$ cat config.mk
export PLATFORM = ihp-sg13g2
export DESIGN_NAME = pt_train_sched
export DESIGN_NICKNAME = d
export VERILOG_FILES = /design/src/rtl/pt_train_sched.sv
export SDC_FILE = /design/constraint.sdc
export NUM_CORES = 1
export LEC_CHECK = 0
export ABC_AREA = 1
export BUFFER_PORTS_ARGS = -buffer_cell sg13g2_buf_2
export CAP_MARGIN = 20
export CORE_ASPECT_RATIO = 1.2
export CORE_MARGIN = 30
export CORE_UTILIZATION = 34
export DETAILED_ROUTE_END_ITERATION = 10
export PLACE_DENSITY_LB_ADDON = 0.15
export SYNTH_ARGS = -nofsm -noshare
export SYNTH_HDL_FRONTEND = slang
export SYNTH_SLANG_ARGS = --single-unit
$ cat constraint.sdc
create_clock -name clk -period 1.3 [get_ports clk]
set_input_delay 0 -clock clk [delete_from_list [all_inputs] [get_ports clk]]
set_output_delay 0 -clock clk [all_outputs]
set_load 0.01 [all_outputs]
$ cat src/rtl/pt_train_sched.sv
// Perceptron training scheduler: queues resolved-branch training requests and
// serialises them through a shared table read port into one-cycle trainer writes.
module pt_train_sched #(
  parameter int unsigned BHR_W    = 8,
  parameter int unsigned PT_IDX_W = 6,
  parameter int unsigned WEIGHT_W = 8,
  parameter int unsigned THETA    = 30,
  parameter int unsigned QD       = 4
) (
  input  logic                clk,
  input  logic                rst,
  input  logic                req_vld_i,
  output logic                req_rdy_o,
  input  logic [PT_IDX_W-1:0] req_idx_i,
  input  logic                req_outcome_i,
  input  logic                req_pred_i,
  input  logic [WEIGHT_W-1:0] req_y_i,
  input  logic [BHR_W-1:0]    req_bhr_i,
  output logic                pt_rd_en_o,
  output logic [PT_IDX_W-1:0] pt_rd_idx_o,
  input  logic                pt_rd_gnt_i,
  output logic                tr_en_o,
  output logic [PT_IDX_W-1:0] tr_idx_o,
  output logic                tr_outcome_o,
  output logic [BHR_W-1:0]    tr_bhr_o,
  output logic                busy_o,
  output logic [15:0]         train_cnt_o
);

  localparam int unsigned PtrW = (QD > 1) ? $clog2(QD) : 1;
  localparam int unsigned CntW = $clog2(QD + 1);

  typedef enum logic [1:0] {StIdle, StRead, StWrite} state_e;

  state_e state_q, state_d;

  logic [PT_IDX_W-1:0] idx_mem [QD];
  logic                out_mem [QD];
  logic [BHR_W-1:0]    bhr_mem [QD];

  logic [PtrW-1:0] wr_ptr_q, rd_ptr_q;
  logic [CntW-1:0] count_q, count_d;
  logic [15:0]     train_cnt_q;

  logic            accept, push, pop;
  logic [WEIGHT_W:0] y_ext, y_abs;

  // One extra bit so the most-negative output has a representable magnitude.
  assign y_ext = {req_y_i[WEIGHT_W-1], req_y_i};
  assign y_abs = y_ext[WEIGHT_W] ? -y_ext : y_ext;

  assign req_rdy_o = (count_q != CntW'(QD));
  assign accept    = req_vld_i & req_rdy_o;
  // Confident correct predictions are accepted but never trained.
  assign push      = accept & ((req_outcome_i != req_pred_i) | (32'(y_abs) <= THETA));
  assign pop       = (state_q == StWrite);

  always_comb begin
    count_d = count_q;
    unique case ({push, pop})
      2'b10:   count_d = count_q + CntW'(1);
      2'b01:   count_d = count_q - CntW'(1);
      default: count_d = count_q;
    endcase
  end

  always_ff @(posedge clk or posedge rst) begin
    if (rst) begin
      state_q     <= StIdle;
      wr_ptr_q    <= '0;
      rd_ptr_q    <= '0;
      count_q     <= '0;
      train_cnt_q <= '0;
    end else begin
      state_q <= state_d;
      count_q <= count_d;
      if (push) wr_ptr_q <= wr_ptr_q + PtrW'(1);
      if (pop) begin
        rd_ptr_q    <= rd_ptr_q + PtrW'(1);
        train_cnt_q <= train_cnt_q + 16'd1;
      end
    end
  end

  always_ff @(posedge clk) begin
    if (push) begin
      idx_mem[wr_ptr_q] <= req_idx_i;
      out_mem[wr_ptr_q] <= req_outcome_i;
      bhr_mem[wr_ptr_q] <= req_bhr_i;
    end
  end

  // Leaving WRITE only re-enters READ for entries already queued before the pop,
  // so a request arriving during WRITE still sees the full IDLE->READ latency.
  always_comb begin
    state_d    = state_q;
    pt_rd_en_o = 1'b0;
    tr_en_o    = 1'b0;
    unique case (state_q)
      StIdle:  if (count_q != '0) state_d = StRead;
      StRead: begin
        pt_rd_en_o = 1'b1;
        if (pt_rd_gnt_i) state_d = StWrite;
      end
      StWrite: begin
        tr_en_o = 1'b1;
        state_d = (count_q > CntW'(1)) ? StRead : StIdle;
      end
      default: state_d = StIdle;
    endcase
  end

  assign pt_rd_idx_o  = idx_mem[rd_ptr_q];
  assign tr_idx_o     = idx_mem[rd_ptr_q];
  assign tr_outcome_o = out_mem[rd_ptr_q];
  assign tr_bhr_o     = bhr_mem[rd_ptr_q];
  assign busy_o       = (state_q != StIdle) || (count_q != '0);
  assign train_cnt_o  = train_cnt_q;

endmodule

$ cat ihp-sg13g2_excerpts/config.mk
# Some lines of ihp-sg13g2/config.mk
# The design's config.mk overrides what is set with ?=.
export DONT_USE_CELLS += \
sg13g2_lgcp_1 \
sg13g2_sighold \
sg13g2_slgcp_1 \
sg13g2_dfrbp_2
export CORE_MARGIN ?= 17.5
export PLACE_DENSITY ?= 0.65
export MIN_ROUTING_LAYER    ?= Metal2
export MAX_ROUTING_LAYER    ?= Metal5
$ cat ihp-sg13g2_excerpts/tech.lef
# Some lines of ihp-sg13g2/lef/sg13g2_tech.lef
LAYER Metal1
  TYPE ROUTING ;
  DIRECTION HORIZONTAL ;
  PITCH 0.42 ;
  WIDTH 0.16 ;
END Metal1
LAYER Metal2
  TYPE ROUTING ;
  DIRECTION VERTICAL ;
  PITCH 0.48 ;
  WIDTH 0.20 ;
END Metal2
LAYER Metal3
  TYPE ROUTING ;
  DIRECTION HORIZONTAL ;
  PITCH 0.42 ;
  WIDTH 0.20 ;
END Metal3
LAYER Metal4
  TYPE ROUTING ;
  DIRECTION VERTICAL ;
  PITCH 0.48 ;
  WIDTH 0.20 ;
END Metal4
LAYER Metal5
  TYPE ROUTING ;
  DIRECTION HORIZONTAL ;
  PITCH 0.42 ;
  WIDTH 0.20 ;
END Metal5
# Some lines of ihp-sg13g2/lef/sg13g2_stdcell.lef
SITE CoreSite
  CLASS CORE ;
  SIZE 0.48 BY 3.78 ;
END CoreSite
$ cat ihp-sg13g2_excerpts/setRC.tcl
# Some lines of ihp-sg13g2/setRC.tcl
# Resistance in kohm and capacitance in pF, per um of wire. Final timing uses extracted values instead.
set_layer_rc -layer Metal2 -resistance 2.53519E-03 -capacitance 1.69121E-04
set_layer_rc -layer Metal3 -resistance 1.54329E-03 -capacitance 1.82832E-04
set_layer_rc -layer Metal4 -resistance 6.31424E-04 -capacitance 1.66454E-04
set_layer_rc -layer Metal5 -resistance 6.84051E-04 -capacitance 8.57431E-05
set_wire_rc -signal -resistance 2.07259E-03 -capacitance 1.73072E-04
set_wire_rc -clock -resistance 2.48603E-03 -capacitance 1.44812E-04
$ cat ihp-sg13g2_excerpts/cells.lib
/* Excerpt of the cell library that the flow read, with its values unchanged. Cells: for some kinds
   of gate, the type with the most instances after synthesis of run 1. Some cells of the worst setup
   path after layout of run 1 are included. Delay tables are given for some arcs of that path, cut
   to the rows and columns near its slews and loads. Of an arc's conditions, only those that set its
   delay on the path are kept. Further tables are examples, with their first few index points only.
   Other cells, attributes and tables are omitted. */
/* ihp-sg13g2/lib/sg13g2_stdcell_typ_1p20V_25C.lib */
library (sg13g2_stdcell_typ_1p20V_25C) {
  delay_model : table_lookup;
  capacitive_load_unit (1,pf);
  leakage_power_unit : "1pW";
  time_unit : "1ns";
  voltage_unit : "1V";
  nom_temperature : 25;
  nom_voltage : 1.2;
  operating_conditions (sg13g2_stdcell_typ_1p20V_25C) {
    process : 1;
    temperature : 25;
    voltage : 1.2;
  }
  power_lut_template (POWER_7x7ds1) {
    variable_1 : input_transition_time;
    variable_2 : total_output_net_capacitance;
  }
  lu_table_template (TIMING_DELAY_7x7ds1) {
    variable_1 : input_net_transition;
    variable_2 : total_output_net_capacitance;
  }
  power_lut_template (passive_POWER_7x1ds1) {
    variable_1 : input_transition_time;
  }
  cell (sg13g2_a21oi_1) {
    area : 9.072;
    cell_leakage_power : 114.477;
    pin (Y) {
      direction : "output";
      function : "!((A1*A2)+B1)";
      max_capacitance : 0.3;
    }
    pin (A1) {
      direction : "input";
      capacitance : 0.00301392;
    }
    pin (A2) {
      direction : "input";
      capacitance : 0.00304949;
    }
    pin (B1) {
      direction : "input";
      capacitance : 0.00287829;
    }
  }
  cell (sg13g2_and2_1) {
    area : 9.072;
    pin (X) {
      direction : "output";
      function : "(A*B)";
      max_capacitance : 0.3;
      timing () {
        related_pin : "A";
        timing_sense : positive_unate;
        timing_type : combinational;
        cell_fall (TIMING_DELAY_7x7ds1) {
          index_1 ("0.0186, 0.0966, 0.174");
          index_2 ("0.001, 0.0234");
          values ( \
            "0.0563805, 0.112298", \
            "0.0899375, 0.147249", \
            "0.110853, 0.169767" \
          );
        }
      }
    }
    pin (A) {
      direction : "input";
      capacitance : 0.00254256;
    }
    pin (B) {
      direction : "input";
      capacitance : 0.00253612;
    }
  }
  cell (sg13g2_buf_4) {
    area : 14.5152;
    pin (X) {
      direction : "output";
      function : "A";
      max_capacitance : 1.2;
      timing () {
        related_pin : "A";
        timing_sense : positive_unate;
        timing_type : combinational;
        cell_rise (TIMING_DELAY_7x7ds1) {
          index_1 ("0.0186, 0.0966");
          index_2 ("0.001, 0.0936");
          values ( \
            "0.0708627, 0.146472", \
            "0.112562, 0.189354" \
          );
        }
      }
    }
    pin (A) {
      direction : "input";
      capacitance : 0.00370215;
    }
  }
  cell (sg13g2_dfrbpq_1) {
    area : 48.9888;
    cell_leakage_power : 510.516;
    pin (Q) {
      direction : "output";
      function : "IQ";
      max_capacitance : 0.3;
      timing () {
        related_pin : "CLK";
        timing_sense : non_unate;
        timing_type : rising_edge;
        cell_fall (TIMING_DELAY_7x7ds1) {
          index_1 ("0.0186, 0.0966");
          index_2 ("0.001, 0.0234");
          values ( \
            "0.154285, 0.209118", \
            "0.191894, 0.246853" \
          );
        }
      }
    }
    pin (CLK) {
      direction : "input";
      capacitance : 0.00276968;
      internal_power () {
        rise_power (passive_POWER_7x1ds1) {
          index_1 ("0.0186, 0.0966");
          values ( \
            "0.0110468, 0.0106605" \
          );
        }
      }
    }
    pin (D) {
      direction : "input";
      capacitance : 0.00141962;
    }
    pin (RESET_B) {
      direction : "input";
      capacitance : 0.00508666;
    }
    ff (IQ,IQN) {
      clear : "RESET_B'";
      clocked_on : "CLK";
      next_state : "D";
    }
  }
  cell (sg13g2_inv_2) {
    area : 7.2576;
    pin (Y) {
      direction : "output";
      function : "!(A)";
      max_capacitance : 0.6;
      timing () {
        related_pin : "A";
        timing_sense : negative_unate;
        timing_type : combinational;
        cell_fall (TIMING_DELAY_7x7ds1) {
          index_1 ("0.0186, 0.0966");
          index_2 ("0.001, 0.0468");
          values ( \
            "0.0173028, 0.0716669", \
            "0.0342181, 0.117249" \
          );
        }
      }
    }
    pin (A) {
      direction : "input";
      capacitance : 0.00567488;
    }
  }
  cell (sg13g2_nand2_1) {
    area : 7.2576;
    cell_leakage_power : 81.2456;
    pin (Y) {
      direction : "output";
      function : "!(A*B)";
      max_capacitance : 0.3;
      internal_power () {
        related_pin : "B";
        rise_power (POWER_7x7ds1) {
          index_1 ("0.0186, 0.0966, 0.174");
          index_2 ("0.001, 0.0234, 0.039");
          values ( \
            "0.00191815, 0.00206323, 0.00203896", \
            "0.00176814, 0.00192937, 0.00193448", \
            "0.00188254, 0.00186873, 0.00190522" \
          );
        }
      }
    }
    pin (A) {
      direction : "input";
      capacitance : 0.00288593;
    }
    pin (B) {
      direction : "input";
      capacitance : 0.00297812;
    }
  }
  cell (sg13g2_nand3b_1) {
    area : 12.7008;
    pin (Y) {
      direction : "output";
      function : "!(!A_N*B*C)";
      max_capacitance : 0.3;
      timing () {
        related_pin : "B";
        timing_sense : negative_unate;
        timing_type : combinational;
        cell_rise (TIMING_DELAY_7x7ds1) {
          index_1 ("0.0186, 0.0966");
          index_2 ("0.001, 0.0234");
          values ( \
            "0.0291764, 0.0932452", \
            "0.0570372, 0.136611" \
          );
        }
      }
    }
    pin (A_N) {
      direction : "input";
      capacitance : 0.00222256;
    }
    pin (B) {
      direction : "input";
      capacitance : 0.00297309;
    }
    pin (C) {
      direction : "input";
      capacitance : 0.00298984;
    }
  }
  cell (sg13g2_o21ai_1) {
    area : 9.072;
    cell_leakage_power : 126.64;
    pin (Y) {
      direction : "output";
      function : "!((A1+A2)*B1)";
      max_capacitance : 0.3;
      timing () {
        related_pin : "B1";
        timing_sense : negative_unate;
        timing_type : combinational;
        when : "(!A1 * A2)";
        cell_rise (TIMING_DELAY_7x7ds1) {
          index_1 ("0.0186, 0.0966");
          index_2 ("0.001, 0.0234");
          values ( \
            "0.0262113, 0.103863", \
            "0.049992, 0.147256" \
          );
        }
      }
    }
    pin (A1) {
      direction : "input";
      capacitance : 0.00337155;
    }
    pin (A2) {
      direction : "input";
      capacitance : 0.0033406;
    }
    pin (B1) {
      direction : "input";
      capacitance : 0.00320963;
    }
  }
}
### After elaboration in Yosys (flattened, before gate mapping)

Memory sizes are Yosys's and may differ from the RTL's.
Cells that the tools add are included.
Widths: inputs -> output; s select.

* flip-flop bits (word level): 25
* memories: 3
* RAM bits: 60

* eq/ne operators: 8
* reductions and logical operators: 6
* add/subtract/negate cells: 6
* bitwise operators: 3
* mux-type cells: 10
* magnitude comparators: 2

Memories
* bhr_mem: words 4, width 8, rd ports 1, clocked after Yosys merged registers in 0, wr ports 1, line 39 `logic [BHR_W-1:0] bhr_mem [QD];`
* idx_mem: words 4, width 6, rd ports 1, clocked after Yosys merged registers in 0, wr ports 1, line 37 `logic [PT_IDX_W-1:0] idx_mem [QD];`
* out_mem: words 4, width 1, rd ports 1, clocked after Yosys merged registers in 0, wr ports 1, line 38 `logic out_mem [QD];`

Operators by type and width (number)
* $add 16x1->16 const B: 1
* $le 9x5->1 const B: 1
* $mux 9: 1
* $neg 9->9: 1
* $pmux 2 s3: 1
* $pmux 3 s2: 1
* $mux 1: 5
* $add 2x1->2 const B: 2
* $eq 2x1->1 const B: 2
* $eq 2x2->1 const B: 2
* $mux 2: 2
* $ne 2x2->1 const B: 2
* $reduce_bool 2->1: 2
* $add 3x1->3 const B: 1
* $gt 3x1->1 const B: 1
* $ne 3x3->1 const B: 1
* $reduce_bool 3->1: 1
* $sub 3x1->3 const B: 1
* $and 1x1->1: 2
* $logic_not 2->1: 1
* $reduce_and 2->1: 1
* $logic_or 1x1->1: 1
* $ne 1x1->1: 1
* $or 1x1->1: 1

### Longest topological paths before layout

Gate-level depths: netlist of run 1.

* depth in word-level cells: 7
* depth in mapped cells: 12
* gate-level depth less buffers: 10

### Worst setup path after synthesis of run 1

No wires, ideal clock.

* kind: reg2reg
* from: register train_cnt_q[0] (netlist: train_cnt_o[0])
* to: register train_cnt_q[15] (netlist: train_cnt_o[15])
* period minus slack after synthesis: 1.018 ns
* path slack: 0.282 ns
* data required time: 1.176 ns
* arrival: 0.895 ns
* cell stages (with the launch flop): 8
* path through: dfrbpq_1 -> nand3_1 -> nor2_2 -> nand2b_2 -> nor2_2 -> nand3b_1 -> nor2_2 -> xor2_1

* cells in the longest elaborated chain, start to end: 1

Ends and longest elaborated chain
* from (decl): line 43 `logic [15:0] train_cnt_q;`
* from (signal assigned): line 80 `train_cnt_q <= train_cnt_q + 16'd1;`
* $add 16x1->16: line 80

No other way between the ends.
A chain may end at the register's enable or synchronous reset.

### Worst setup path in the final report of run 1

* from: register count_q[0]
* to: memory idx_mem[2][0]

* cells in the longest elaborated chain, start to end: 5

Ends and longest elaborated chain
* from (decl): line 42 `logic [CntW-1:0] count_q, count_d;`
* from (signal assigned): line 76 `count_q <= count_d;`
* $ne 3x3->1: line 52 `assign req_rdy_o = (count_q != CntW'(QD));`
* $and 1x1->1: line 53 `assign accept = req_vld_i & req_rdy_o;`
* $and 1x1->1: line 55 `assign push = accept & ((req_outcome_i != req_pred_i) | (32'(y_abs) <= THETA));`
* $mux 1: line 86 `if (push) begin`
* $mux 1 (implied by the code): line 87 `idx_mem[wr_ptr_q] <= req_idx_i;`
* to (decl): line 37

No other way between the ends.

### Cells and area after synthesis of run 1, for the excerpt's cell types

Instances and area
* nand2_1: number 112, total area 812.9 um2
* dfrbpq_1: number 85, total area 4164.0 um2
* o21ai_1: number 62, total area 562.5 um2
* a21oi_1: number 32, total area 290.3 um2
* buf_4: number 12, total area 174.2 um2
* nand3b_1: number 3, total area 38.1 um2
* inv_2: number 2, total area 14.5 um2
* and2_1: number 1, total area 9.1 um2
* types not in the excerpt (19): number 121, total area 1142.5 um2
* total: number 430, total area 7208.0 um2

### Slew, load and delay along the final worst setup path of run 1

With extracted wires. A load is pins plus wire; the timer also models wire resistance, so a delay can differ from the table's value at that load.

* kind: reg2reg
* launch clock arrival: 0.2928 ns

Arc by arc
* dfrbpq_1: timing arc CLK->Q, transitions rise->fall, wire delay to the input 0.0000 ns, slew at the input 0.0277 ns, load capacitance 0.0182 pF, cell delay 0.2006 ns, output arrival 0.4934 ns
* nor2_2: timing arc A->Y, transitions fall->rise, wire delay to the input 0.0002 ns, slew at the input 0.0636 ns, load capacitance 0.0115 pF, cell delay 0.0861 ns, output arrival 0.5797 ns
* nand2_1: timing arc A->Y, transitions rise->fall, wire delay to the input 0.0001 ns, slew at the input 0.0698 ns, load capacitance 0.0081 pF, cell delay 0.0788 ns, output arrival 0.6586 ns
* and2_1: timing arc A->X, transitions fall->fall, wire delay to the input 0.0001 ns, slew at the input 0.0637 ns, load capacitance 0.0109 pF, cell delay 0.1009 ns, output arrival 0.7595 ns
* nand2_2: timing arc B->Y, transitions fall->rise, wire delay to the input 0.0001 ns, slew at the input 0.0436 ns, load capacitance 0.0259 pF, cell delay 0.0713 ns, output arrival 0.8309 ns
* inv_2: timing arc A->Y, transitions rise->fall, wire delay to the input 0.0003 ns, slew at the input 0.0743 ns, load capacitance 0.0085 pF, cell delay 0.0417 ns, output arrival 0.8729 ns
* nand3b_1: timing arc B->Y, transitions fall->rise, wire delay to the input 0.0000 ns, slew at the input 0.0277 ns, load capacitance 0.0052 pF, cell delay 0.0448 ns, output arrival 0.9177 ns
* buf_4: timing arc A->X, transitions rise->rise, wire delay to the input 0.0000 ns, slew at the input 0.0469 ns, load capacitance 0.0615 pF, cell delay 0.1354 ns, output arrival 1.0531 ns
* buf_1: timing arc A->X, transitions rise->rise, wire delay to the input 0.0004 ns, slew at the input 0.0761 ns, load capacitance 0.0332 pF, cell delay 0.1674 ns, output arrival 1.2210 ns
* nand2_1: timing arc A->Y, transitions rise->fall, wire delay to the input 0.0003 ns, slew at the input 0.1408 ns, load capacitance 0.0053 pF, cell delay 0.0843 ns, output arrival 1.3056 ns
* o21ai_1: timing arc B1->Y, transitions fall->rise, wire delay to the input 0.0001 ns, slew at the input 0.0612 ns, load capacitance 0.0039 pF, cell delay 0.0506 ns, output arrival 1.3563 ns

* arrival: 1.3564 ns
* data required time: 1.4608 ns
* path slack: 0.1045 ns

==> results.sh, run 1 <==
export IMPL_initial_core_util_pct=34.3
export IMPL_yosysSeqAreaShare_pct=57.8
export IMPL_fanout_violations=1
export IMPL_status="finished with violations"
export IMPL_wl_per_cell_um=22.9
export IMPL_dr_max_layer_used="Metal4"
export IMPL_fin_worst_skew_ns=0.00365
export IMPL_grt_pass1_vias=3255
export IMPL_synth_most_common_cell="nand2_1"
export IMPL_dr_pass1_iters=4
export IMPL_grt_start_max_net_pins=17
export IMPL_syn_area_um2=7210
export IMPL_cts_sinks=85
export IMPL_die_y_um=220
export IMPL_place_gp_congestion=0.511
export IMPL_setup_worst_path_end_class="flip-flop"
export IMPL_r2r_end="idx_mem[2][0]$_DFFE_PP_"
export IMPL_cts_made_buffers=17
export IMPL_vias_per_cell=5.12
export IMPL_syn_to_final_growth_pct=30.5
export IMPL_final_setup_tns_ns=0
export IMPL_clk_insertion_delay_late_ns=0.30
export IMPL_hold_viol=0
export IMPL_crit_top_cell="nand2_1"
export IMPL_wl_metal2_um=7970
export IMPL_min_period_over_period_pct=92.0
export IMPL_num_vias=3166
export IMPL_portBuffers=68
export IMPL_die_area_um2=42300
export IMPL_post_route_util_pct=44.7
export IMPL_ir_worst_vdd_uv=12700
export IMPL_ff2ff_path_depth=10
export IMPL_dp_hpwl_um=11100
export IMPL_yosys_top_cells_area="dfrbpq_1, nand2_1, o21ai_1"
export IMPL_leakage_nw=777
export IMPL_slew_limit_headroom_pct=90.6
export IMPL_cpMaxStageDelayCell="dfrbpq_1"
export IMPL_worstPathMaxFanout=8
export IMPL_worstSetupPathType="flip-flop to flip-flop"
export IMPL_power_density_nw_per_um2=1130
export IMPL_finalCriticalPeriod_ns=1.20
export IMPL_cp_arrival_ns=1.36
export IMPL_post_route_drc_count=0
export IMPL_grt_util_all_layers_pct=4.60
export IMPL_fillCellCount=1313
export IMPL_hold_class="input port to async pin"
export IMPL_grt_overflow_total=0
export IMPL_drt_wl_total_um=14100
export IMPL_tightest_slew_ns=0.235
export IMPL_fmax_mhz=836
export IMPL_initialDrtViolationCount=102
export IMPL_drive_gt1_share_pct=19.1
export IMPL_antenna_found_initial=0
export IMPL_setup_violations=0
export IMPL_root_buffer="buf_8"
export IMPL_dr_wl_metal4_um=55
export IMPL_tap_cells=0
export IMPL_crit_chain="nor2_2, nand2_1, and2_1, nand2_2, inv_2, nand3b_1, buf_4, buf_1, nand2_1, o21ai_1"
export IMPL_synth_largest_area_cell="dfrbpq_1"
export IMPL_ys_top_cells_by_count="nand2_1, dfrbpq_1, o21ai_1"
export IMPL_rows=42
export IMPL_grt_first_pass_wirelength_um=21500
export IMPL_slew_viol_final=0
export IMPL_pin_count=69
export IMPL_yosysTopAreaCellShare_pct=57.8
export IMPL_coreArea_um2=21000
export IMPL_clk_pin_slew_ns=0.03
export IMPL_ys_ff_latch=85
export IMPL_ys_warn_count=1
export IMPL_layout_nets=637
export IMPL_syn_inst=430
export IMPL_htreeDepth=4
export IMPL_reg2reg_from="count_q[0]$_DFFE_PP0P_"
export IMPL_rsz0062_at_grt="false"
export IMPL_cts_buffer_depth=2
export IMPL_maxCapViolCount=0
export IMPL_crit_path_start_kind="flip-flop"
export IMPL_ant_nets=0
export IMPL_critPathRequiredTime_ns=1.46
export IMPL_ys_flop_type="dfrbpq_1"
export IMPL_diodes=0
export IMPL_reg2reg_slack_ns=0.10
export IMPL_syn_avg_cell_area_um2=16.8
export IMPL_die_width_um=193
export IMPL_critPathMaxStageDelay_ns=0.20
export IMPL_synth_cell_types=27
export IMPL_dr_wl_metal3_um=6100
export IMPL_cts_tree="built"
export IMPL_violations="max-fanout violations"
-- cell usage in the layout, fill, tap and decap left out, drive strengths merged --
| master | count |
|---|---|
| nand3 | 6 |
| xnor2 | 16 |
| tiehi | 60 |
| buf | 133 |
| nand2b | 4 |
| nor2b | 5 |
| dfrbpq | 85 |
| inv | 41 |
| xor2 | 6 |
| nand4 | 2 |
| nor4 | 1 |
| and2 | 1 |
| dlygate4sd3 | 16 |
| nor2 | 11 |
| a21oi | 32 |
| nand2 | 116 |
| o21ai | 62 |
| nand3b | 3 |
| a22oi | 15 |
| nor3 | 3 |
-- metal layers --
layer | global-route usage [%] | vias to the layer above
Metal1 | - | 1778
Metal2 | 11.5 | 1372
Metal3 | 7.29 | 16
Metal4 | 0 | 0
Metal5 | 0 | -
-- layout make-up --
| class | count | area [um2] | area share [%] |
|---|---|---|---|
| Tie cell | 60 | 435 | 4.63 |
| Multi-Input combinational cell | 283 | 2550 | 27.1 |
| Clock buffer | 17 | 749 | 7.97 |
| Timing Repair Buffer | 132 | 1270 | 13.5 |
| Sequential cell | 85 | 4170 | 44.3 |
| Clock inverter | 11 | 59.9 | 0.637 |
| Inverter | 30 | 171 | 1.81 |
-- through the flow --
step | setup slack, ns | std cells | power, W | hold slack, ns | instance area (um2)
5_1_grt | 0.000638 | 618 | 0.0112 | 0.0671 | 9400
3_5_place_dp | 0.0329 | 567 | 0.00792 | 0.169 | 8260
4_1_cts | 0.00637 | 611 | 0.0107 | 0.0327 | 9330
6_report | 0.105 | 618 | 0.0106 | 0.0391 | 9400
2_1_floorplan | 0.282 | 489 | 0.00687 | 0.0947 | 7640
3_3_place_gp | 0.121 | 567 | 0.00786 | 0.162 | 8260
-- timing repair --
action | in CTS | in global routing
setup buffers | 0 | 7
hold buffers | 16 | 0
endpoints found under the setup margin | 5 | 52
endpoints found under the hold margin | 62 | 0
gates resized for setup | 2 | 11
cloned | 0 | 0
pin swaps | 0 | 2
-- worst max path at each step --
stage | from | end | slack (ns) | cells past startpoint
after global placement | count_q[0]$_DFFE_PP0P_ | idx_mem[1][0]$_DFFE_PP_ | 0.12 | 8
after floorplan | train_cnt_o[0]$_DFFE_PP0P_ | train_cnt_o[15]$_DFFE_PP0P_ | 0.28 | 7
after global routing | count_q[1]$_DFFE_PP0P_ | idx_mem[3][4]$_DFFE_PP_ | 0.0006 | 8
final | count_q[0]$_DFFE_PP0P_ | idx_mem[2][0]$_DFFE_PP_ | 0.10 | 10
after detailed placement | count_q[1]$_DFFE_PP0P_ | idx_mem[1][1]$_DFFE_PP_ | 0.03 | 8
after CTS | rd_ptr_q[1]$_DFFE_PP0P_ | pt_rd_idx_o[0] | 0.006 | 5
-- power breakdown --
part	switching [W]	total (W)	internal, W
Combinational	0.00145	0.00253	0.00108
Sequential	0.000418	0.00537	0.00495
Clock	0.000832	0.00270	0.00187
-- logic make-up after synthesis --
family / Yosys count / share of synthesized area, %
simple gates: 152 / 16.9
compound gates: 109 / 14.1
flops: 85 / 57.8
buf+inv: 61 / 6.72
xor+xnor: 22 / 4.43
other cells: 1 / 0.101
-- worst max-delay path, delay by kind of cell, from the launching register on --
family | cells | cell delay [ns]
flip-flops | 1 | 0.20
AND/OR/NAND/NOR | 6 | 0.46
buffers and inverters | 3 | 0.35
AO/OA/AOI/OAI | 1 | 0.05
-- registers in the layout (all words and copies together), names as in the netlist --
register	count
wr_ptr_q	2
state_q	2
out_mem	4
rd_ptr_q	2
count_q	3
idx_mem	24
bhr_mem	32
train_cnt_o	16
No activity file was read; power rests on OpenSTA's default activity.
==> run 2, diff against run 1 <==
- CTS_BUF_LIST: not set -> sg13g2_buf_16
==> run 2 against run 1 <==
Against the previous run: the flow still finishes with violations (max-fanout violations); cell count is 2.4% lower; power hardly changed; largest cell class unchanged; hold slack worse by 0.015 ns; critical path type unchanged; core utilization is 1.0 points lower; global-route usage is 0.051 points lower; highest routed layer unchanged; register-to-register slack hardly changed; worst setup slack better by 0.015 ns.
==> results.sh, run 2 (same netlist as run 1, synthesis figures left out) <==
export IMPL_grt_start_max_net_pins=17
export IMPL_fin_cells=603
export IMPL_worst_path_buf_inv=3
export IMPL_hold_viol=0
export IMPL_ant_nets=0
export IMPL_grt_pass1_vias=3205
export IMPL_fillCellCount=1331
export IMPL_cts_buffer_depth=2
export IMPL_place_gp_congestion=0.511
export IMPL_grt_overflow_total=0
export IMPL_vias_per_cell=5.19
export IMPL_place_inst=567
export IMPL_post_route_drc_count=0
export IMPL_maxCapViolCount=0
export IMPL_power_density_nw_per_um2=1150
export IMPL_violations="max-fanout violations"
export IMPL_grt_first_pass_wirelength_um=21200
export IMPL_layout_common_cells="nand2_1, dfrbpq_1, buf_2"
export IMPL_num_vias=3127
export IMPL_dpl_instance_area_um2=8260
export IMPL_hold_class="input port to flip-flop"
export IMPL_fanout_violations=1
export IMPL_fin_worst_skew_ns=0.00420
export IMPL_finalCriticalPeriod_ns=1.18
export IMPL_final_setup_tns_ns=0
export IMPL_rows=42
export IMPL_crit_chain="nor2_2, nand2_1, and2_1, nand2_2, inv_2, nand3b_1, buf_4, buf_1, nand2_1, o21ai_1"
export IMPL_min_period_over_period_pct=90.8
export IMPL_drt_wl_total_um=14000
export IMPL_grt_util_all_layers_pct=4.55
export IMPL_pin_count=69
export IMPL_cts_made_buffers=17
export IMPL_tap_cells=0
export IMPL_portBuffers=68
export IMPL_clk_insertion_delay_late_ns=0.22
export IMPL_die_area_um2=42300
export IMPL_largest_reg_flops=32
export IMPL_worstPathMaxFanout=8
export IMPL_leakage_nw=785
export IMPL_power_w=0.0106
export IMPL_cp_arrival_ns=1.26
export IMPL_ir_worst_vdd_uv=12600
export IMPL_root_buffer="buf_16"
export IMPL_die_width_um=193
export IMPL_dr_pass1_iters=4
export IMPL_fin_ws_ns=0.119
export IMPL_layout_nets=622
export IMPL_clk_pin_slew_ns=0.02
export IMPL_regMostFlops="bhr_mem"
export IMPL_cts_tree="built"
export IMPL_final_common_cell="nand2_1"
export IMPL_status="finished with violations"
export IMPL_crit_family="simple AND/OR/NAND/NOR gates"
export IMPL_initial_core_util_pct=34.3
export IMPL_slew_limit_headroom_pct=90.5
export IMPL_setup_worst_path_end_class="flip-flop"
export IMPL_wl_per_cell_um=23.1
export IMPL_dp_hpwl_um=11100
export IMPL_initialDrtViolationCount=130
export IMPL_fmax_mhz=847
export IMPL_htreeDepth=4
export IMPL_drive_gt1_share_pct=19.1
export IMPL_postLayoutCellArea_um2=9190
export IMPL_crit_top_cell="nand2_1"
export IMPL_critPathRequiredTime_ns=1.38
export IMPL_slew_viol_final=0
export IMPL_place_ws_ns=0.0329
export IMPL_worstSetupPathType="flip-flop to flip-flop"
export IMPL_diodes=0
export IMPL_die_y_um=220
export IMPL_crit_path_start_kind="flip-flop"
export IMPL_coreArea_um2=21000
export IMPL_syn_to_final_growth_pct=27.4
export IMPL_setup_violations=0
export IMPL_antenna_found_initial=0
export IMPL_cpMaxStageDelayCell="dfrbpq_1"
export IMPL_tightest_slew_ns=0.238
export IMPL_cts_sinks=85
export IMPL_critPathMaxStageDelay_ns=0.20
run 2: changes by cell type in the layout (fill, tap and decap cells not counted):
cell,change
dfrbpq_1,+2
buf_16,+1
buf_8,-1
buf_1,+1
buf_4,+2
dfrbpq_2,-2
dlygate4sd3_1,-15
buf_2,-3
run 2: final timing paths:
path,depth (start not counted),to,start,slack (ns)
min reg2reg,1,train_cnt_o[15]$_DFFE_PP0P_,train_cnt_o[15]$_DFFE_PP0P_,0.27
max reg2reg,10,idx_mem[2][0]$_DFFE_PP_,count_q[0]$_DFFE_PP0P_,0.12
max,10,idx_mem[2][0]$_DFFE_PP_,count_q[0]$_DFFE_PP0P_,0.12
min,3,idx_mem[1][3]$_DFFE_PP_,req_idx_i[3],0.02
min in group asynchronous,2,train_cnt_o[3]$_DFFE_PP0P_,rst,0.12
max in group asynchronous,3,count_q[1]$_DFFE_PP0P_,rst,0.87
run 2: area by class of cell:
| cell class | count | area, um2 | share of cell area [%] |
|---|---|---|---|
| Inverter | 30 | 171 | 1.86 |
| Clock buffer | 17 | 771 | 8.39 |
| Tie cell | 60 | 435 | 4.74 |
| Sequential cell | 85 | 4160 | 45.3 |
| Timing Repair Buffer | 117 | 1030 | 11.2 |
| Clock inverter | 11 | 59.9 | 0.652 |
| Multi-Input combinational cell | 283 | 2550 | 27.8 |
run 2: where the power goes:
group | total, W | internal (W) | switching, W
Clock | 0.00274 | 0.00191 | 0.000830
Sequential | 0.00537 | 0.00495 | 0.000417
Combinational | 0.00250 | 0.00105 | 0.00145
Total | 0.0106 | 0.00792 | 0.00269
run 2: repair_timing:
item / CTS / global route
setup buffers: 0 / 7
resized for setup: 0 / 12
hold endpoints to repair: 2 / 0
setup endpoints to repair: 0 / 35
hold buffers: 1 / 0
run 2: routing by layer:
layer | wire, um | vias up | part of all wire [%] | global-route usage, %
Metal1 | - | 1748 | - | -
Metal2 | 7840 | 1361 | 56 | 11.4
Metal3 | 6070 | 18 | 43 | 7.23
Metal4 | 45 | 0 | 0.32 | 0
Metal5 | 0 | - | 0 | 0
run 2: stage by stage:
step                      util [%]  hold WS, ns
after global placement        39.3        0.162
final                         43.7       0.0244
after detailed placement      39.3        0.169
after global routing          43.7       0.0222
after CTS                     43.3      0.00997
after floorplan                  -       0.0947
run 2: worst min-delay path: cells and delay by family:
family / cells / cell delay, ns
AO/OA/AOI/OAI: 1 / 0.07
buffers and inverters: 2 / 0.13
==> run 3, diff against run 2 <==
- REMOVE_ABC_BUFFERS: not set -> 1
==> run 3 against run 2 <==
Against the previous run: the run still ends with max-fanout violations unresolved; clock skew is essentially flat; register-to-register slack lost 0.03 ns; sequential power shrank 0.7%; core utilization is the same; non-clock buffer count shrank 5; critical endpoint is now bhr_mem[3][5]$_DFFE_PP_; worst setup slack lost 0.028 ns; fmax shrank 2.3%; sequential share of layout area is the same; hold slack lost 0.00074 ns; combinational power grew 2%; via count grew 0.16%.
==> results.sh, run 3 (same netlist as run 1, synthesis figures left out) <==
export IMPL_status="finished with violations"
export IMPL_violations="max-fanout violations"
export IMPL_grt_use_metal4_pct=0
export IMPL_die_y_um=220
export IMPL_syn_to_final_growth_pct=27.4
export IMPL_dr_wl_metal3_um=6710
export IMPL_die_area_um2=42300
export IMPL_diodes=0
export IMPL_pin_count=69
export IMPL_reg2reg_slack_ns=0.09
export IMPL_power_w=0.0106
export IMPL_fin_worst_skew_ns=0.00385
export IMPL_cp_arrival_ns=1.29
export IMPL_use_metal3_pct=8.04
export IMPL_setup_violations=0
export IMPL_htreeDepth=4
export IMPL_sw_frac_of_total_pct=25.2
export IMPL_worstPathMaxFanout=8
export IMPL_vias_per_cell=5.24
export IMPL_clk_insertion_delay_late_ns=0.21
export IMPL_grt_start_max_net_pins=17
export IMPL_slew_viol_final=0
export IMPL_clk_pin_slew_ns=0.02
export IMPL_ant_nets=0
export IMPL_final_common_cell="nand2_1"
export IMPL_grt_overflow_total=0
export IMPL_rows=42
export IMPL_wl_per_cell_um=23.1
export IMPL_critPathRequiredTime_ns=1.38
export IMPL_initialDrtViolationCount=125
export IMPL_grt_pass1_vias=3376
export IMPL_finalCriticalPeriod_ns=1.21
export IMPL_fanout_violations=1
export IMPL_portBuffers=68
export IMPL_coreArea_um2=21000
export IMPL_place_gp_congestion=0.534
export IMPL_dp_hpwl_um=10800
export IMPL_use_metal2_pct=10.6
export IMPL_largest_reg_flops=32
export IMPL_drt_wl_total_um=13800
export IMPL_wl_metal2_um=7040
export IMPL_cts_buffer_depth=2
export IMPL_p_comb_share_pct=24.1
export IMPL_hold_viol=0
export IMPL_tap_cells=0
export IMPL_die_width_um=193
export IMPL_grt_util_all_layers_pct=4.60
export IMPL_post_route_drc_count=0
export IMPL_power_frac_seq_pct=50.1
export IMPL_num_vias=3132
export IMPL_dr_pass1_iters=4
export IMPL_maxCapViolCount=0
export IMPL_setup_worst_path_end_class="flip-flop"
export IMPL_grt_first_pass_wirelength_um=21700
export IMPL_regMostFlops="bhr_mem"
export IMPL_min_period_over_period_pct=93.0
export IMPL_post_route_util_pct=43.7
export IMPL_intPower_w=0.00796
export IMPL_dr_wl_metal4_um=69
export IMPL_drive_gt1_share_pct=19.4
export IMPL_layout_nets=617
export IMPL_rsz0062_at_grt="false"
export IMPL_root_buffer="buf_16"
export IMPL_fmax_mhz=827
export IMPL_cts_tree="built"
export IMPL_cts_made_buffers=17
export IMPL_slew_limit_headroom_pct=91.2
export IMPL_power_density_nw_per_um2=1160
export IMPL_worstSetupPathType="flip-flop to flip-flop"
export IMPL_p_sw_w=0.00268
export IMPL_crit_path_start_kind="flip-flop"
export IMPL_hold_class="input port to flip-flop"
export IMPL_tightest_slew_ns=0.220
export IMPL_antenna_found_initial=0
export IMPL_ir_worst_vdd_uv=17400
export IMPL_layout_common_cells="nand2_1, dfrbpq_1, buf_2"
export IMPL_leakage_nw=786
export IMPL_initial_core_util_pct=34.3
export IMPL_cts_sinks=85
export IMPL_pwr_share_clk_pct=25.8
export IMPL_grt_busiest_layer="Metal2"
-- run 3: timing repair --
item	4_1_cts	5_1_grt
endpoints found under the setup margin	0	21
hold endpoints to repair	2	0
hold buffers	1	0
resized for setup	0	2
setup buffers	0	7
-- run 3: power groups by stage --
stage | combinational (W) | sequential (W) | clock [W]
detailed placement | 0.00261 | 0.00537 | 0
floorplan | 0.00135 | 0.00533 | 0
CTS | 0.00262 | 0.00535 | 0.00281
global placement | 0.00259 | 0.00536 | 0
global route | 0.00293 | 0.00542 | 0.00292
finish | 0.00256 | 0.00533 | 0.00275
-- run 3: final timing paths --
kind,from,to,cells after the start
worst min-delay path,req_bhr_i[0],bhr_mem[1][0]$_DFFE_PP_,3
worst max-delay path,count_q[1]$_DFFE_PP0P_,bhr_mem[3][5]$_DFFE_PP_,8
min in group asynchronous,rst,train_cnt_o[9]$_DFFE_PP0P_,2
worst max register to register,count_q[1]$_DFFE_PP0P_,bhr_mem[3][5]$_DFFE_PP_,8
worst min register to register,train_cnt_o[15]$_DFFE_PP0P_,train_cnt_o[15]$_DFFE_PP0P_,1
max in group asynchronous,rst,count_q[2]$_DFFE_PP0P_,3
-- run 3: cell type report --
class / instances / area, um2
fillers: 1320 / 11800
flip-flops and latches: 85 / 4160
multi-input cells: 283 / 2550
repair buffers: 112 / 1040
clock buffers: 17 / 771
tie cells: 60 / 435
inverters: 30 / 167
clock inverters: 11 / 59.9
-- run 3: routing by layer --
metal	part of all wire, %	vias up
Metal5	0	-
Metal4	0.50	0
Metal3	49	17
Metal2	51	1381
Metal1	-	1734
-- run 3: critical path, cell delays in order (launching register included) --
cell and delay (ns):
dfrbpq_1 0.21, nor2_2 0.06, nand2_1 0.04, and2_1 0.11, nand2_2 0.09, nor2b_2 0.11
nand2_2 0.16, buf_1 0.18, o21ai_1 0.11
-- run 3: per-stage QoR --
stage | std cells | cell area (um2) | hold WS (ns) | TNS, ns | setup slack, ns
detailed placement | 562 | 8280 | 0.167 | 0 | 0.0454
global placement | 562 | 8280 | 0.166 | 0 | 0.0806
floorplan | 458 | 7320 | 0.0947 | -6.09 | -0.203
global route | 598 | 9190 | 0.0139 | 0 | 0.000275
finish | 598 | 9190 | 0.0237 | 0 | 0.0913
CTS | 591 | 9120 | 0.00721 | 0 | 0.0330
